[config.mk]
export PLATFORM = asap7
export DESIGN_NAME = load_align_unit_flat
export DESIGN_NICKNAME = d
export VERILOG_FILES = /design/src/rtl/load_align_unit_if.sv /design/src/rtl/load_align_unit.sv /design/src/flat_wrapper.sv
export SDC_FILE = /design/constraint.sdc
export NUM_CORES = 1
export LEC_CHECK = 0
export BUFFER_PORTS_ARGS = -buffer_cell BUFx2_ASAP7_75t_R
export CAP_MARGIN = 20
export CORE_MARGIN = 1
export CORE_UTILIZATION = 55
export CORNER = WC
export CTS_BUF_LIST = BUFx4_ASAP7_75t_R
export DETAILED_ROUTE_END_ITERATION = 12
export PLACE_DENSITY = 0.92
export SLEW_MARGIN = 30
export SYNTH_ARGS = -nofsm -noshare
export SYNTH_HDL_FRONTEND = slang
export SYNTH_SLANG_ARGS = --single-unit
[constraint.sdc]
# times in ps, capacitances in fF
create_clock -name clk -period 610 [get_ports clk]
set_input_delay 30.5 -clock clk [delete_from_list [all_inputs] [get_ports clk]]
set_output_delay 30.5 -clock clk [all_outputs]
set_load 0.5 [all_outputs]
[src/rtl/load_align_unit_if.sv]
// Purpose : bus bundle for the load unit: load request, memory read request/response, writeback result.
// Latency : n/a (wires only).
// Backpr. : valid/ready on the load, memory-request and writeback channels; memory responses have no ready.
// Modports: slave  = the load unit itself
//           master = execute stage + data memory + writeback, as seen from outside the unit
interface load_align_unit_if #(
    parameter int XLEN   = 32,
    parameter int ADDR_W = 32,
    parameter int RD_W   = 5
);
    logic              ld_valid;
    logic              ld_ready;
    logic [2:0]        ld_funct3;
    logic [ADDR_W-1:0] ld_addr;
    logic [RD_W-1:0]   ld_rd;

    logic              mem_req_valid;
    logic              mem_req_ready;
    logic [ADDR_W-1:0] mem_req_addr;
    logic              mem_rsp_valid;
    logic [XLEN-1:0]   mem_rsp_data;
    logic              mem_rsp_err;

    logic              wb_valid;
    logic              wb_ready;
    logic [XLEN-1:0]   wb_data;
    logic [RD_W-1:0]   wb_rd;
    logic              wb_err;

    modport slave (
        input  ld_valid, ld_funct3, ld_addr, ld_rd,
        output ld_ready,
        output mem_req_valid, mem_req_addr,
        input  mem_req_ready, mem_rsp_valid, mem_rsp_data, mem_rsp_err,
        output wb_valid, wb_data, wb_rd, wb_err,
        input  wb_ready
    );

    modport master (
        output ld_valid, ld_funct3, ld_addr, ld_rd,
        input  ld_ready,
        input  mem_req_valid, mem_req_addr,
        output mem_req_ready, mem_rsp_valid, mem_rsp_data, mem_rsp_err,
        input  wb_valid, wb_data, wb_rd, wb_err,
        output wb_ready
    );
endinterface

[src/rtl/load_align_unit.sv]
// Purpose : sequential load unit; issues beat-aligned reads, extracts/extends byte..dword lanes, returns result + rd tag.
// Latency : accept@T, mem_req_valid@T+1, rsp@T+2, wb_valid@T+3 (single beat, no stalls); error-only loads wb_valid@T+1.
// Backpr. : one load outstanding; ld_ready only in IDLE; request held until mem_req_ready; result held until wb_ready.
// Ports   : clk, reset (sync, active-high); bus = load_align_unit_if.slave (ld_*, mem_req_*, mem_rsp_*, wb_*).
// Config  : MISALIGN_SPLIT_EN defined -> misaligned loads allowed, split into two beats when they cross a beat.
//           Undefined -> any misaligned load returns wb_err without touching memory; REQ1/WAIT1 not built.
module load_align_unit #(
    parameter int XLEN   = 32,
    parameter int ADDR_W = 32,
    parameter int RD_W   = 5
) (
    input  logic             clk,
    input  logic             reset,
    load_align_unit_if.slave bus
);
    localparam int                BYTES      = XLEN / 8;
    localparam int                OFF_W      = $clog2(BYTES);
    localparam logic [ADDR_W-1:0] ALIGN_MASK = ~ADDR_W'(BYTES - 1);
    localparam logic [ADDR_W-1:0] BEAT_STEP  = ADDR_W'(BYTES);

    typedef enum logic [2:0] {
        S_IDLE  = 3'd0,
        S_REQ0  = 3'd1,
        S_WAIT0 = 3'd2,
`ifdef MISALIGN_SPLIT_EN
        S_REQ1  = 3'd3,
        S_WAIT1 = 3'd4,
`endif
        S_DONE  = 3'd5
    } state_t;

    state_t            state_q, state_d;
    logic [1:0]        size_q, size_d;      // log2 of access size in bytes
    logic              sgn_q, sgn_d;
    logic [OFF_W-1:0]  off_q, off_d;        // byte offset inside the first beat
    logic [RD_W-1:0]   rd_q, rd_d;
    logic [ADDR_W-1:0] req_addr_q, req_addr_d;
    logic [XLEN-1:0]   beat0_q, beat0_d;
    logic              err_q, err_d;
`ifdef MISALIGN_SPLIT_EN
    logic [XLEN-1:0]   beat1_q, beat1_d;
    logic              split_q, split_d;
`endif

    // ---------------- accept-time decode ----------------
    logic [1:0]       in_size;
    logic [OFF_W-1:0] in_off;
    logic             in_illegal;
    logic             in_reject;

    assign in_size    = bus.ld_funct3[1:0];
    assign in_off     = bus.ld_addr[OFF_W-1:0];
    // 111 never exists; LD/LWU only exist on a 64-bit datapath.
    assign in_illegal = (bus.ld_funct3 == 3'b111) ||
                        ((XLEN == 32) && ((bus.ld_funct3 == 3'b011) || (bus.ld_funct3 == 3'b110)));

`ifdef MISALIGN_SPLIT_EN
    logic in_split;
    // Only a load whose bytes run past the end of the first beat needs a second read.
    assign in_split  = (32'(in_off) + (32'd1 << in_size)) > 32'(BYTES);
    assign in_reject = in_illegal;
`else
    logic [2:0] lane_mask;
    assign lane_mask = 3'b111 >> (2'd3 - in_size);
    assign in_reject = in_illegal || (|(bus.ld_addr[2:0] & lane_mask));
`endif

    // ---------------- lane extraction ----------------
    logic [2*XLEN-1:0] pair;
    logic [XLEN-1:0]   raw;
    logic [XLEN-1:0]   lane_keep;
    logic              sign_bit;
    logic [XLEN-1:0]   ext;

`ifdef MISALIGN_SPLIT_EN
    assign pair = {beat1_q, beat0_q};
`else
    assign pair = {{XLEN{1'b0}}, beat0_q};
`endif
    assign raw = XLEN'(pair >> {off_q, 3'b000});

    always_comb begin
        lane_keep = '1;
        sign_bit  = raw[XLEN-1];
        case (size_q)
            2'd0: begin lane_keep = XLEN'(64'h0000_0000_0000_00FF); sign_bit = raw[7];  end
            2'd1: begin lane_keep = XLEN'(64'h0000_0000_0000_FFFF); sign_bit = raw[15]; end
            2'd2: begin lane_keep = XLEN'(64'h0000_0000_FFFF_FFFF); sign_bit = raw[31]; end
            default: begin lane_keep = '1; sign_bit = raw[XLEN-1]; end
        endcase
    end

    // Full-width loads have lane_keep all ones, so the sign fill vanishes for them.
    assign ext = (raw & lane_keep) | ((sgn_q && sign_bit) ? ~lane_keep : '0);

    // ---------------- FSM ----------------
    always_comb begin
        state_d       = state_q;
        size_d        = size_q;
        sgn_d         = sgn_q;
        off_d         = off_q;
        rd_d          = rd_q;
        req_addr_d    = req_addr_q;
        beat0_d       = beat0_q;
        err_d         = err_q;
`ifdef MISALIGN_SPLIT_EN
        beat1_d       = beat1_q;
        split_d       = split_q;
`endif
        bus.ld_ready      = 1'b0;
        bus.mem_req_valid = 1'b0;
        bus.wb_valid      = 1'b0;

        case (state_q)
            S_IDLE: begin
                bus.ld_ready = 1'b1;
                if (bus.ld_valid) begin
                    size_d = in_size;
                    sgn_d  = ~bus.ld_funct3[2];
                    off_d  = in_off;
                    rd_d   = bus.ld_rd;
                    if (in_reject) begin
                        err_d   = 1'b1;
                        state_d = S_DONE;
                    end else begin
                        err_d      = 1'b0;
                        req_addr_d = bus.ld_addr & ALIGN_MASK;
`ifdef MISALIGN_SPLIT_EN
                        split_d    = in_split;
`endif
                        state_d    = S_REQ0;
                    end
                end
            end
            S_REQ0: begin
                bus.mem_req_valid = 1'b1;
                if (bus.mem_req_ready) state_d = S_WAIT0;
            end
            S_WAIT0: begin
                if (bus.mem_rsp_valid) begin
                    beat0_d = bus.mem_rsp_data;
                    err_d   = err_q | bus.mem_rsp_err;
`ifdef MISALIGN_SPLIT_EN
                    // A bus error on beat 0 does not cancel the planned second read.
                    if (split_q) begin
                        req_addr_d = req_addr_q + BEAT_STEP;
                        state_d    = S_REQ1;
                    end else begin
                        state_d = S_DONE;
                    end
`else
                    state_d = S_DONE;
`endif
                end
            end
`ifdef MISALIGN_SPLIT_EN
            S_REQ1: begin
                bus.mem_req_valid = 1'b1;
                if (bus.mem_req_ready) state_d = S_WAIT1;
            end
            S_WAIT1: begin
                if (bus.mem_rsp_valid) begin
                    beat1_d = bus.mem_rsp_data;
                    err_d   = err_q | bus.mem_rsp_err;
                    state_d = S_DONE;
                end
            end
`endif
            S_DONE: begin
                bus.wb_valid = 1'b1;
                if (bus.wb_ready) state_d = S_IDLE;
            end
            default: state_d = S_IDLE;
        endcase
    end

    always_ff @(posedge clk) begin
        if (reset) begin
            state_q    <= S_IDLE;
            size_q     <= '0;
            sgn_q      <= 1'b0;
            off_q      <= '0;
            rd_q       <= '0;
            req_addr_q <= '0;
            beat0_q    <= '0;
            err_q      <= 1'b0;
`ifdef MISALIGN_SPLIT_EN
            beat1_q    <= '0;
            split_q    <= 1'b0;
`endif
        end else begin
            state_q    <= state_d;
            size_q     <= size_d;
            sgn_q      <= sgn_d;
            off_q      <= off_d;
            rd_q       <= rd_d;
            req_addr_q <= req_addr_d;
            beat0_q    <= beat0_d;
            err_q      <= err_d;
`ifdef MISALIGN_SPLIT_EN
            beat1_q    <= beat1_d;
            split_q    <= split_d;
`endif
        end
    end

    // ---------------- outputs ----------------
    assign bus.mem_req_addr = req_addr_q;
    assign bus.wb_rd        = rd_q;
    assign bus.wb_err       = (state_q == S_DONE) && err_q;
    assign bus.wb_data      = ((state_q == S_DONE) && !err_q) ? ext : '0;
endmodule

[src/flat_wrapper.sv]
// flat-port wrapper written by rule: the top's interface ports become plain ports
module load_align_unit_flat 
#(
    parameter int XLEN   = 32,
    parameter int ADDR_W = 32,
    parameter int RD_W   = 5
)
  (clk, reset, bus_ld_valid, bus_ld_funct3, bus_ld_addr, bus_ld_rd, bus_ld_ready, bus_mem_req_valid, bus_mem_req_addr, bus_mem_req_ready, bus_mem_rsp_valid, bus_mem_rsp_data, bus_mem_rsp_err, bus_wb_valid, bus_wb_data, bus_wb_rd, bus_wb_err, bus_wb_ready);
  load_align_unit_if #(.XLEN(XLEN), .ADDR_W(ADDR_W), .RD_W(RD_W)) bus_i ();
  input  logic clk;
  input  logic reset;
  input wire logic [$bits(bus_i.ld_valid)-1:0] bus_ld_valid;
  input wire logic [$bits(bus_i.ld_funct3)-1:0] bus_ld_funct3;
  input wire logic [$bits(bus_i.ld_addr)-1:0] bus_ld_addr;
  input wire logic [$bits(bus_i.ld_rd)-1:0] bus_ld_rd;
  output wire logic [$bits(bus_i.ld_ready)-1:0] bus_ld_ready;
  output wire logic [$bits(bus_i.mem_req_valid)-1:0] bus_mem_req_valid;
  output wire logic [$bits(bus_i.mem_req_addr)-1:0] bus_mem_req_addr;
  input wire logic [$bits(bus_i.mem_req_ready)-1:0] bus_mem_req_ready;
  input wire logic [$bits(bus_i.mem_rsp_valid)-1:0] bus_mem_rsp_valid;
  input wire logic [$bits(bus_i.mem_rsp_data)-1:0] bus_mem_rsp_data;
  input wire logic [$bits(bus_i.mem_rsp_err)-1:0] bus_mem_rsp_err;
  output wire logic [$bits(bus_i.wb_valid)-1:0] bus_wb_valid;
  output wire logic [$bits(bus_i.wb_data)-1:0] bus_wb_data;
  output wire logic [$bits(bus_i.wb_rd)-1:0] bus_wb_rd;
  output wire logic [$bits(bus_i.wb_err)-1:0] bus_wb_err;
  input wire logic [$bits(bus_i.wb_ready)-1:0] bus_wb_ready;
  assign bus_i.ld_valid = bus_ld_valid;
  assign bus_i.ld_funct3 = bus_ld_funct3;
  assign bus_i.ld_addr = bus_ld_addr;
  assign bus_i.ld_rd = bus_ld_rd;
  assign bus_ld_ready = bus_i.ld_ready;
  assign bus_mem_req_valid = bus_i.mem_req_valid;
  assign bus_mem_req_addr = bus_i.mem_req_addr;
  assign bus_i.mem_req_ready = bus_mem_req_ready;
  assign bus_i.mem_rsp_valid = bus_mem_rsp_valid;
  assign bus_i.mem_rsp_data = bus_mem_rsp_data;
  assign bus_i.mem_rsp_err = bus_mem_rsp_err;
  assign bus_wb_valid = bus_i.wb_valid;
  assign bus_wb_data = bus_i.wb_data;
  assign bus_wb_rd = bus_i.wb_rd;
  assign bus_wb_err = bus_i.wb_err;
  assign bus_i.wb_ready = bus_wb_ready;
  load_align_unit #(.XLEN(XLEN), .ADDR_W(ADDR_W), .RD_W(RD_W)) u_core (.clk(clk), .reset(reset), .bus(bus_i));
endmodule
==> metrics, run 1 <==
Crit Path Class=reg2out; Core Rows=39; fin cells=around 760; pin slew with the least headroom to its limit=197 ps; grt ovf=0; clock sinks=76; I/O Pins=approximately 150; Yosys warnings=1; P per Cell Area=3830 nW/um^2; final hold viol count=0; Cells after DPL=~670; fin. max-slew vios=0; Max clock buf depth=2; CP startpoint kind=flop; post-synthesis simple-gate area fraction=16.7%; main combinational cell family by area after synthesis=compound AO/OA/AOI/OAI gates; DR vias/cell=6.65; endpoints failing setup=0; P_leak=1.03 uW; initial cell density of the core=56.3%; XOR/XNOR Fraction of Synth Area=0%; Clock Latency Late Sink=91 ps; share of layout cells above drive strength 1=57.7%; maximum vdd drop=1900 uV; Antenna Cells=0; vias in the first global route=4,758; post-synthesis cell type count=26; period utilisation layout=91.8%; # DRC=0; Worst R2R Path Depth=4; Avg Inst Size Synth=about 0.11 sq um; synthesis-to-finish area growth=17.8%; DR pass1 iterations=4; Max Clk Rate=1790 MHz; first-pass GRT wire length=2230 um; Core Box Area=around 110 sq um; CTS tree=built; Initial DRC Count=168; Hold/Removal Path Class=in2reg; Netlist Area Pre-Place=63.4 sq um; antenna viol nets, final=0; Final GP Congestion=0.567; H-tree levels=3; largest net degree at the start of global routing=65; max_cap viols=0; Crit. End Element=primary output; status=completed; Die H=roughly 13 um; hold-critical path depth=4; worst rel slew slack=a little under two fifths; nets@finish=approximately 760; Clock Tree Root=BUFx4; CP required=580 ps; Adder-Cell Fraction of Synth Area=0%; Vias=5,037; full die area=162 sq um; post-synthesis sequential area ratio=roughly a third; RSZ-0062 raised after global routing=no; Syn Inst Count=552; WL final=1400 um; clk_skew=4.83 ps; #FFs+latches synth=between 70 and 80; Clock transition at path regs=33 ps; setup TNS=0 ps; compound-gate portion of the synthesized area=approximately 29%; CP Max Fanout=16; Routed wire per std cell=1.85 um; post-DP HPWL=995 um; total track usage=10.5%; CTS Buf Count=9; WP data arrival=529 ps; minimum clock period=about 560 ps; fill cell count=roughly 570; # port buffers=149; Die Wd=~13 um
## what timing repair did
action                     4_1_cts  5_1_grt
hold buffers                    67        1
resized for setup                0        0
setup buffers                    0        1
hold endpoints to repair        66        1
setup endpoints to repair        0       12
## cells in the final DEF, fill, tap and decap left out, types with 6 or more instances in the layout
cell and instances:
AO21x2 11, BUFx4 10, DFFHQNx1 75, INVx2 6, NOR2x1 15, INVx1 68, AO33x2 6, BUFx2 222
AND2x2 15, AO21x1 47, AND3x1 8, OA21x2 19, OA211x2 84, OR2x2 10, NAND2x1 63
## metal layers
layer  up-vias  wire length, um  global-route usage, %
M4          80              182                   5.22
M2        2589              506                   22.9
M5           0               59                   4.16
M3         354              652                   19.4
M1        2014                -                      -
M7           -                0                      0
M6           0                0                      0
## critical path, cell delays in order (launching register included)
cell      delay, ps
DFFHQNx1        126
INVx1            54
OA211x2          74
OA21x2           39
OA31x2           63
AO21x2           49
BUFx2            29
## sequential cells by signal, indices dropped and copies added (netlist names)
register                 cells
u_core.beat0_q              32
u_core.bus.mem_req_addr     30
u_core.bus.wb_rd             5
u_core.err_q                 1
u_core.off_q                 2
u_core.sgn_q                 1
u_core.size_q                2
u_core.state_q               3
## path summary, 6_finish.rpt
kind | start | endpoint | slack [ps]
worst max-delay path | u_core.off_q[1]$_SDFFE_PP0P_ | bus_wb_data[25] | 50
worst min-delay path | bus_mem_req_ready | u_core.state_q[0]$_SDFFE_PP0P_ | 10
worst max register to register | u_core.state_q[1]$_SDFFE_PP0P_ | u_core.bus.mem_req_addr[28]$_SDFFE_PP0P_ | 161
worst min register to register | u_core.bus.wb_rd[0]$_SDFFE_PP0P_ | u_core.bus.wb_rd[0]$_SDFFE_PP0P_ | 115
## power by group
| group | internal [uW] | switching [uW] | total (uW) |
|---|---|---|---|
| sequential | 132 | 7.55 | 139 |
| clock | 24.6 | 37.2 | 61.8 |
| combinational | 46.2 | 38.2 | 85.2 |
| total | 202 | 83.0 | 286 |
## Yosys cell counts
| library cell | count | area (sq um) |
|---|---|---|
| AO33x2 | 6 | 0.875 |
| NOR2x1 | 15 | 1.31 |
| AO21x1 | 47 | 4.11 |
| BUFx6f | 4 | 0.583 |
| AO21x2 | 11 | 1.12 |
| AND4x1 | 2 | 0.204 |
| AO32x1 | 1 | 0.117 |
| TIELOx1 | 1 | 0.0437 |
| AND2x4 | 1 | 0.146 |
| OA21x2 | 19 | 1.94 |
| BUFx4f | 1 | 0.117 |
| AND2x2 | 15 | 1.31 |
| AND3x1 | 8 | 0.700 |
| INVx2 | 2 | 0.117 |
| NAND2x2 | 1 | 0.146 |
| OA211x2 | 84 | 9.80 |
| DFFHQNx1 | 76 | 22.2 |
| INVx1 | 69 | 3.02 |
| OR2x2 | 10 | 0.875 |
| NAND2x1 | 63 | 5.51 |
| OA31x2 | 2 | 0.437 |
| OR4x1 | 2 | 0.204 |
| OR3x1 | 2 | 0.175 |
| BUFx3 | 19 | 1.66 |
| AOI21x1 | 2 | 0.233 |
| BUFx2 | 89 | 6.49 |
## layout make-up
type                    instances  area, sq um  area share [%]
clock inverters                 4        0.248           0.332
clock buffers                  10         1.02            1.37
multi-input cells             291         29.2            39.1
tie cells                       2       0.0875           0.117
repair buffers                225         16.5            22.1
well taps                      78         2.27            3.04
inverters                      71         3.15            4.22
flip-flops and latches         76         22.2            29.7
## through the flow
step           hold WS [ps]  total power (uW)  worst slack [ps]  utilization, %  instance area (sq um)
2_1_floorplan          21.8               215               224               -                   63.5
3_3_place_gp           56.0               220               140            60.7                   68.3
3_5_place_dp           56.4               222               129            60.7                   68.3
4_1_cts               0.424               286              20.7            66.2                   74.5
5_1_grt                1.32               296              25.8            66.4                   74.7
6_report               9.88               286              50.3            66.4                   74.7
## kinds of logic after synthesis
family,Yosys count
buffers and inverters,184
DFF,76
and+or+nand+nor,119
other,1
AOI/OAI and AO/OA,172
No activity file was read; power rests on OpenSTA's default activity.
==> run 2, diff against run 1 <==
CORE_ASPECT_RATIO = 1.75   (was not set)
==> run 2 against run 1 <==
Combinational power about the same. Non-clock buffer count shrank 3. Largest power group unchanged. Count of clock-buffer cells in the layout shrank 1. Sequential share of layout area shrank 0.21 points. Global-route usage hardly changed.
==> metrics, run 2 (synthesized netlist as in run 1, its figures left out) <==
status=completed; Hold/Removal Path Class=in2reg; endpoints failing setup=0; period utilisation layout=95.5%; H-tree levels=3; Initial DRC Count=108; share of layout cells above drive strength 1=57.6%; final hold viol count=0; WP data arrival=552 ps; largest net degree at the start of global routing=65; Clock Tree Root=BUFx4; Antenna Cells=0; CTS tree=built; full die area=164 sq um; Core Box Area=113 sq um; clock sinks=76; I/O Pins=152; minimum clock period=582 ps; Core Rows=52; RSZ-0062 raised after global routing=no; Top reg by flops=u_core.beat0_q; post-DP HPWL=1040 um; commonest non-fill, non-tap cells in the layout=221 x BUFx2, 84 x OA211x2, 75 x DFFHQNx1, 68 x INVx1, 63 x NAND2x1; worst setup path startpoint=u_core.off_q[0]$_SDFFE_PP0P_; grt ovf=0; WL final=between 1000 and 1500 um; Vias=5,074; Worst R2R Path Depth=4; maximum vdd drop=around 1200 uV; CP startpoint kind=flop; Die H=16.2 um; Die Wd=10.1 um; worst rel slew slack=43.0%; nets@finish=752; hold path startpoint=bus_wb_ready; Crit. End Element=primary output; M3 Wirelength=about 740 um; DR vias/cell=~6.5; Critical R2R Capture=u_core.bus.mem_req_addr[30]$_SDFFE_PP0P_; final hold slack=around 9.4 ps; most frequent standard cell in the layout excluding fill and tap cells=BUFx2; reg2reg setup slack=160 ps; pin slew with the least headroom to its limit=around 180 ps; synthesis-to-finish area growth=18.7%; max_cap viols=0; initial cell density of the core=56.1%; fill cell count=between 500 and 600; first-pass GRT wire length=2220 um; setup TNS=0 ps; Hold EP=u_core.state_q[2]$_SDFFE_PP0P_; DR WL M4=154 um; # port buffers=about 150; worst r2r src=u_core.state_q[1]$_SDFFE_PP0P_; # DRC=0; max FFs per register=32; P per Cell Area=3820 nW/um^2; CP Max Fanout=20; Crit Path Class=reg2out; CP required=580 ps; total track usage=10.5%; fin. max-slew vios=0; P_leak=1.02 uW; vias in the first global route=5,008; Clock Latency Late Sink=about 90 ps; Max Clk Rate=around 1700 MHz; Clock transition at path regs=37 ps; Routed wire per std cell=~1.8 um; setup bufs post-CTS=0; Final GP Congestion=about 0.56; CTS Buf Count=9; antenna viol nets, final=0; Max clock buf depth=2; M2 WL=426 um; hold-critical path depth=4; DR pass1 iterations=4; clk_skew=~7 ps
## run 2: metrics by stage
| stage | power [uW] | cell area (sq um) | std cells | util [%] | setup WS, ps |
|---|---|---|---|---|---|
| 6_report | 287 | 75.2 | 781 | 66.6 | 27.5 |
| 3_3_place_gp | 220 | 69.0 | 699 | 61.1 | 132 |
| 4_1_cts | 287 | 75.2 | 781 | 66.6 | 17.5 |
| 3_5_place_dp | 222 | 69.0 | 699 | 61.1 | 120 |
| 2_1_floorplan | 215 | 63.5 | 553 | - | 224 |
| 5_1_grt | 295 | 75.2 | 781 | 66.6 | 9.47 |
## run 2: how the worst max path moves through the flow
| stage | end | depth (start not counted) |
|---|---|---|
| 5_1_grt | bus_wb_data[27] | 6 |
| 2_1_floorplan | bus_wb_data[21] | 7 |
| 6_report | bus_wb_data[27] | 6 |
| 3_5_place_dp | bus_wb_data[24] | 6 |
| 3_3_place_gp | bus_wb_data[26] | 6 |
| 4_1_cts | bus_wb_data[24] | 6 |
## run 2: report_power, final
part,internal [uW],switching [uW],leakage (uW)
Clock,23.5,39.5,0.0205
Sequential,131,7.58,0.201
Combinational,45.7,38.5,0.801
Total,201,85.6,1.02
## run 2: metal layers
layer | up-vias | GRT usage [%]
M1 | 2009 | -
M2 | 2571 | 18.6
M3 | 390 | 23.2
M4 | 102 | 4.51
M5 | 2 | 4.54
M6 | 0 | 0
M7 | - | 0
## run 2: worst max-delay path: stages, from the launching register on
cell      delay, ps
DFFHQNx2        147
INVx3            67
AOI21x1          34
AND4x1           60
OA31x2           83
AO21x2           41
BUFx2            26
## run 2: final cells by class
cell class,instances,area (sq um),area share [%]
Clock buffer,9,0.919,1.22
Clock inverter,6,0.408,0.543
Inverter,71,3.18,4.22
Multi-Input combinational cell,291,29.2,38.8
Sequential cell,76,22.2,29.5
Tap cell,104,3.03,4.03
Tie cell,2,0.0875,0.116
Timing Repair Buffer,222,16.2,21.6
## run 2: repair_timing
item	CTS	global route
gates resized for setup	0	1
endpoints found under the setup margin	0	16
endpoints found under the hold margin	66	0
hold buffers	67	0
==> run 3, diff against run 2 <==
ABC_AREA = 1   (was not set)
HOLD_SLACK_MARGIN = 10.0   (was not set)
==> run 3 against run 2 <==
Synthesized area fell by 1.6%. Largest cell class unchanged. Flip-flop and latch count did not move. First-iteration DRC count rose by 2.8%. Largest power group unchanged. Global-route usage rose by 1.6 points. Critical endpoint is now bus_wb_data[30]. Wire length rose by 16%.
==> metrics, run 3 <==
top-count cell post-synth=AOI21x1; DR pass1 iterations=4; clk_skew=slightly below 8 ps; maximum vdd drop=1460 uV; Final GP Congestion=0.566; Hold/Removal Path Class=in2reg; max_cap viols=0; CP required=580 ps; Synth area leader=DFFHQNx1; synthesis-to-finish area growth=33.1%; Antenna Cells=0; crit path cell chain=INVx8 > NOR2x2 > AND3x4 > AOI21x1 > AOI21x1 > NAND2x2 > AOI21x1 > BUFx2; grt ovf=0; P per Cell Area=3570 nW/um^2; post-synthesis sequential area ratio=between 30% and 40%; Max Clk Rate=~1700 MHz; Slowest-stage cell, CP=DFFHQNx2; Syn Inst Count=502; Avg Inst Size Synth=0.124 sq um; Worst Path Buf+Inv=2; CP peak stage delay=141 ps; most frequent standard cell in the layout excluding fill and tap cells=BUFx2; CP Max Fanout=25; pin slew with the least headroom to its limit=202 ps; initial cell density of the core=56.7%; Clock Tree Root=BUFx4; Clock transition at path regs=37 ps; endpoints failing setup=0; CTS Buf Count=9; vias in the first global route=about 5,300; Die H=16.1 um; clock sinks=76; I/O Pins=between 150 and 200; Clock Latency Late Sink=93 ps; CP startpoint kind=flop; Commonest cells post-synth=77 x AOI21x1, 76 x DFFHQNx1, 62 x BUFx2, 53 x NAND2x1, 49 x INVx1; post-DP HPWL=1040 um; WP data arrival=about 550 ps; Core Rows=between 50 and 60; worst rel slew slack=36.8%; total power draw=297 uW; fill cell count=between 400 and 500; max FFs per register=32; Crit path top cell by count=AOI21x1; Yosys warnings=1; share of the synthesized area in the top cell type=between 30% and 40%; post-synthesis cell type count=28; antenna viol nets, final=0; ys flop type=DFFHQNx1; commonest non-fill, non-tap cells in the layout=295 x BUFx2, 77 x AOI21x1, 75 x DFFHQNx1, 53 x NAND2x1, 48 x INVx1; share of layout cells above drive strength 1=54.2%; fin cells=846; setup TNS=0 ps; Routed wire per std cell=1.93 um; async set-or-reset flop fraction in the synthesized netlist=0%; P_leak=1.06 uW; FF/Latch Area=22.2 sq um; multi-input logic area=31.8 sq um; full die area=approximately 160 sq um; Crit. End Element=primary output; RSZ-0062 raised after global routing=no; Crit Path Class=reg2out; nets@finish=818; Core Box Area=110 sq um; # port buffers=149; Max clock buf depth=2; first-pass GRT wire length=2510 um; DR vias/cell=6.37; Netlist Area Pre-Place=around 62 sq um; minimum clock period=585 ps; period utilisation layout=95.9%; # DRC=0; Cells after DPL=roughly 700; final hold viol count=0; Area contributors post-synth=DFFHQNx1 36%, AOI21x1 14%, NAND2x1 7.4%; Initial DRC Count=111; WL final=1630 um; Vias=roughly 5,400; total track usage=12.1%; Crit path max-delay family=simple AND/OR/NAND/NOR gates; status=completed; fin. max-slew vios=0; Die Wd=10.1 um; H-tree levels=3; Top reg by flops=u_core.beat0_q; #FFs+latches synth=76; largest net degree at the start of global routing=65; CTS tree=built
==> run 3: where the power goes <==
group / leakage, uW / internal, uW / switching (uW)
sequential: 0.200 / 129 / 8.97
clock: 0.0256 / 28.9 / 43.0
combinational: 0.839 / 43.6 / 42.1
==> run 3: logic make-up after synthesis <==
family | synth area share (%)
buffers and inverters | 13.4
AOI/OAI and AO/OA | 36.4
DFF | 35.5
and+or+nand+nor | 14.6
other | 0.0701
==> run 3: layout make-up <==
class	instances	share of cell area, %
repair buffers	299	26.5
multi-input cells	300	38.3
well taps	102	3.58
flip-flops and latches	76	26.7
inverters	51	2.88
clock buffers	11	1.35
clock inverters	5	0.544
tie cells	2	0.105
==> run 3: final timing paths <==
path / to / slack, ps / startpoint / cells past startpoint
max: bus_wb_data[30] / 25 / u_core.off_q[1]$_SDFFE_PP0P_ / 8
min: u_core.beat0_q[31]$_SDFFE_PP0P_ / 13 / bus_mem_rsp_data[31] / 3
max reg2reg: u_core.bus.mem_req_addr[31]$_SDFFE_PP0P_ / 52 / u_core.state_q[0]$_SDFFE_PP0P_ / 8
min reg2reg: u_core.bus.mem_req_addr[19]$_SDFFE_PP0P_ / 79 / u_core.bus.mem_req_addr[19]$_SDFFE_PP0P_ / 1
==> run 3: tightest hold or removal path, cell delays in order <==
cell,delay [ps]
BUFx2,24
BUFx2,27
OA211x2,46
==> run 3: what timing repair did <==
action | 4_1_cts | 5_1_grt
setup buffers | 0 | 0
hold buffers | 130 | 11
resized for setup | 0 | 1
endpoints found under the hold margin | 76 | 11
setup endpoints to repair | 0 | 16
==> run 3: layer usage <==
| metal | up-vias | global-route usage [%] | wire, um |
|---|---|---|---|
| M5 | 0 | 6.19 | 112 |
| M6 | 0 | 0 | 0 |
| M1 | 2123 | - | - |
| M2 | 2779 | 20.3 | 460 |
| M3 | 370 | 27.2 | 898 |
| M7 | - | 0 | 0 |
| M4 | 120 | 4.77 | 156 |
==> run 3: per-stage QoR <==
stage               setup WS [ps]  hold slack (ps)  instance area, sq um  utilization, %
global route                 2.36             10.0                  83.0            75.5
finish                       25.0             13.1                  83.0            75.5
detailed placement            104             52.8                  71.2            64.7
global placement              118             51.9                  71.2            64.7
CTS                          6.22             10.0                  82.2            74.7
floorplan                     203             24.6                  62.4               -
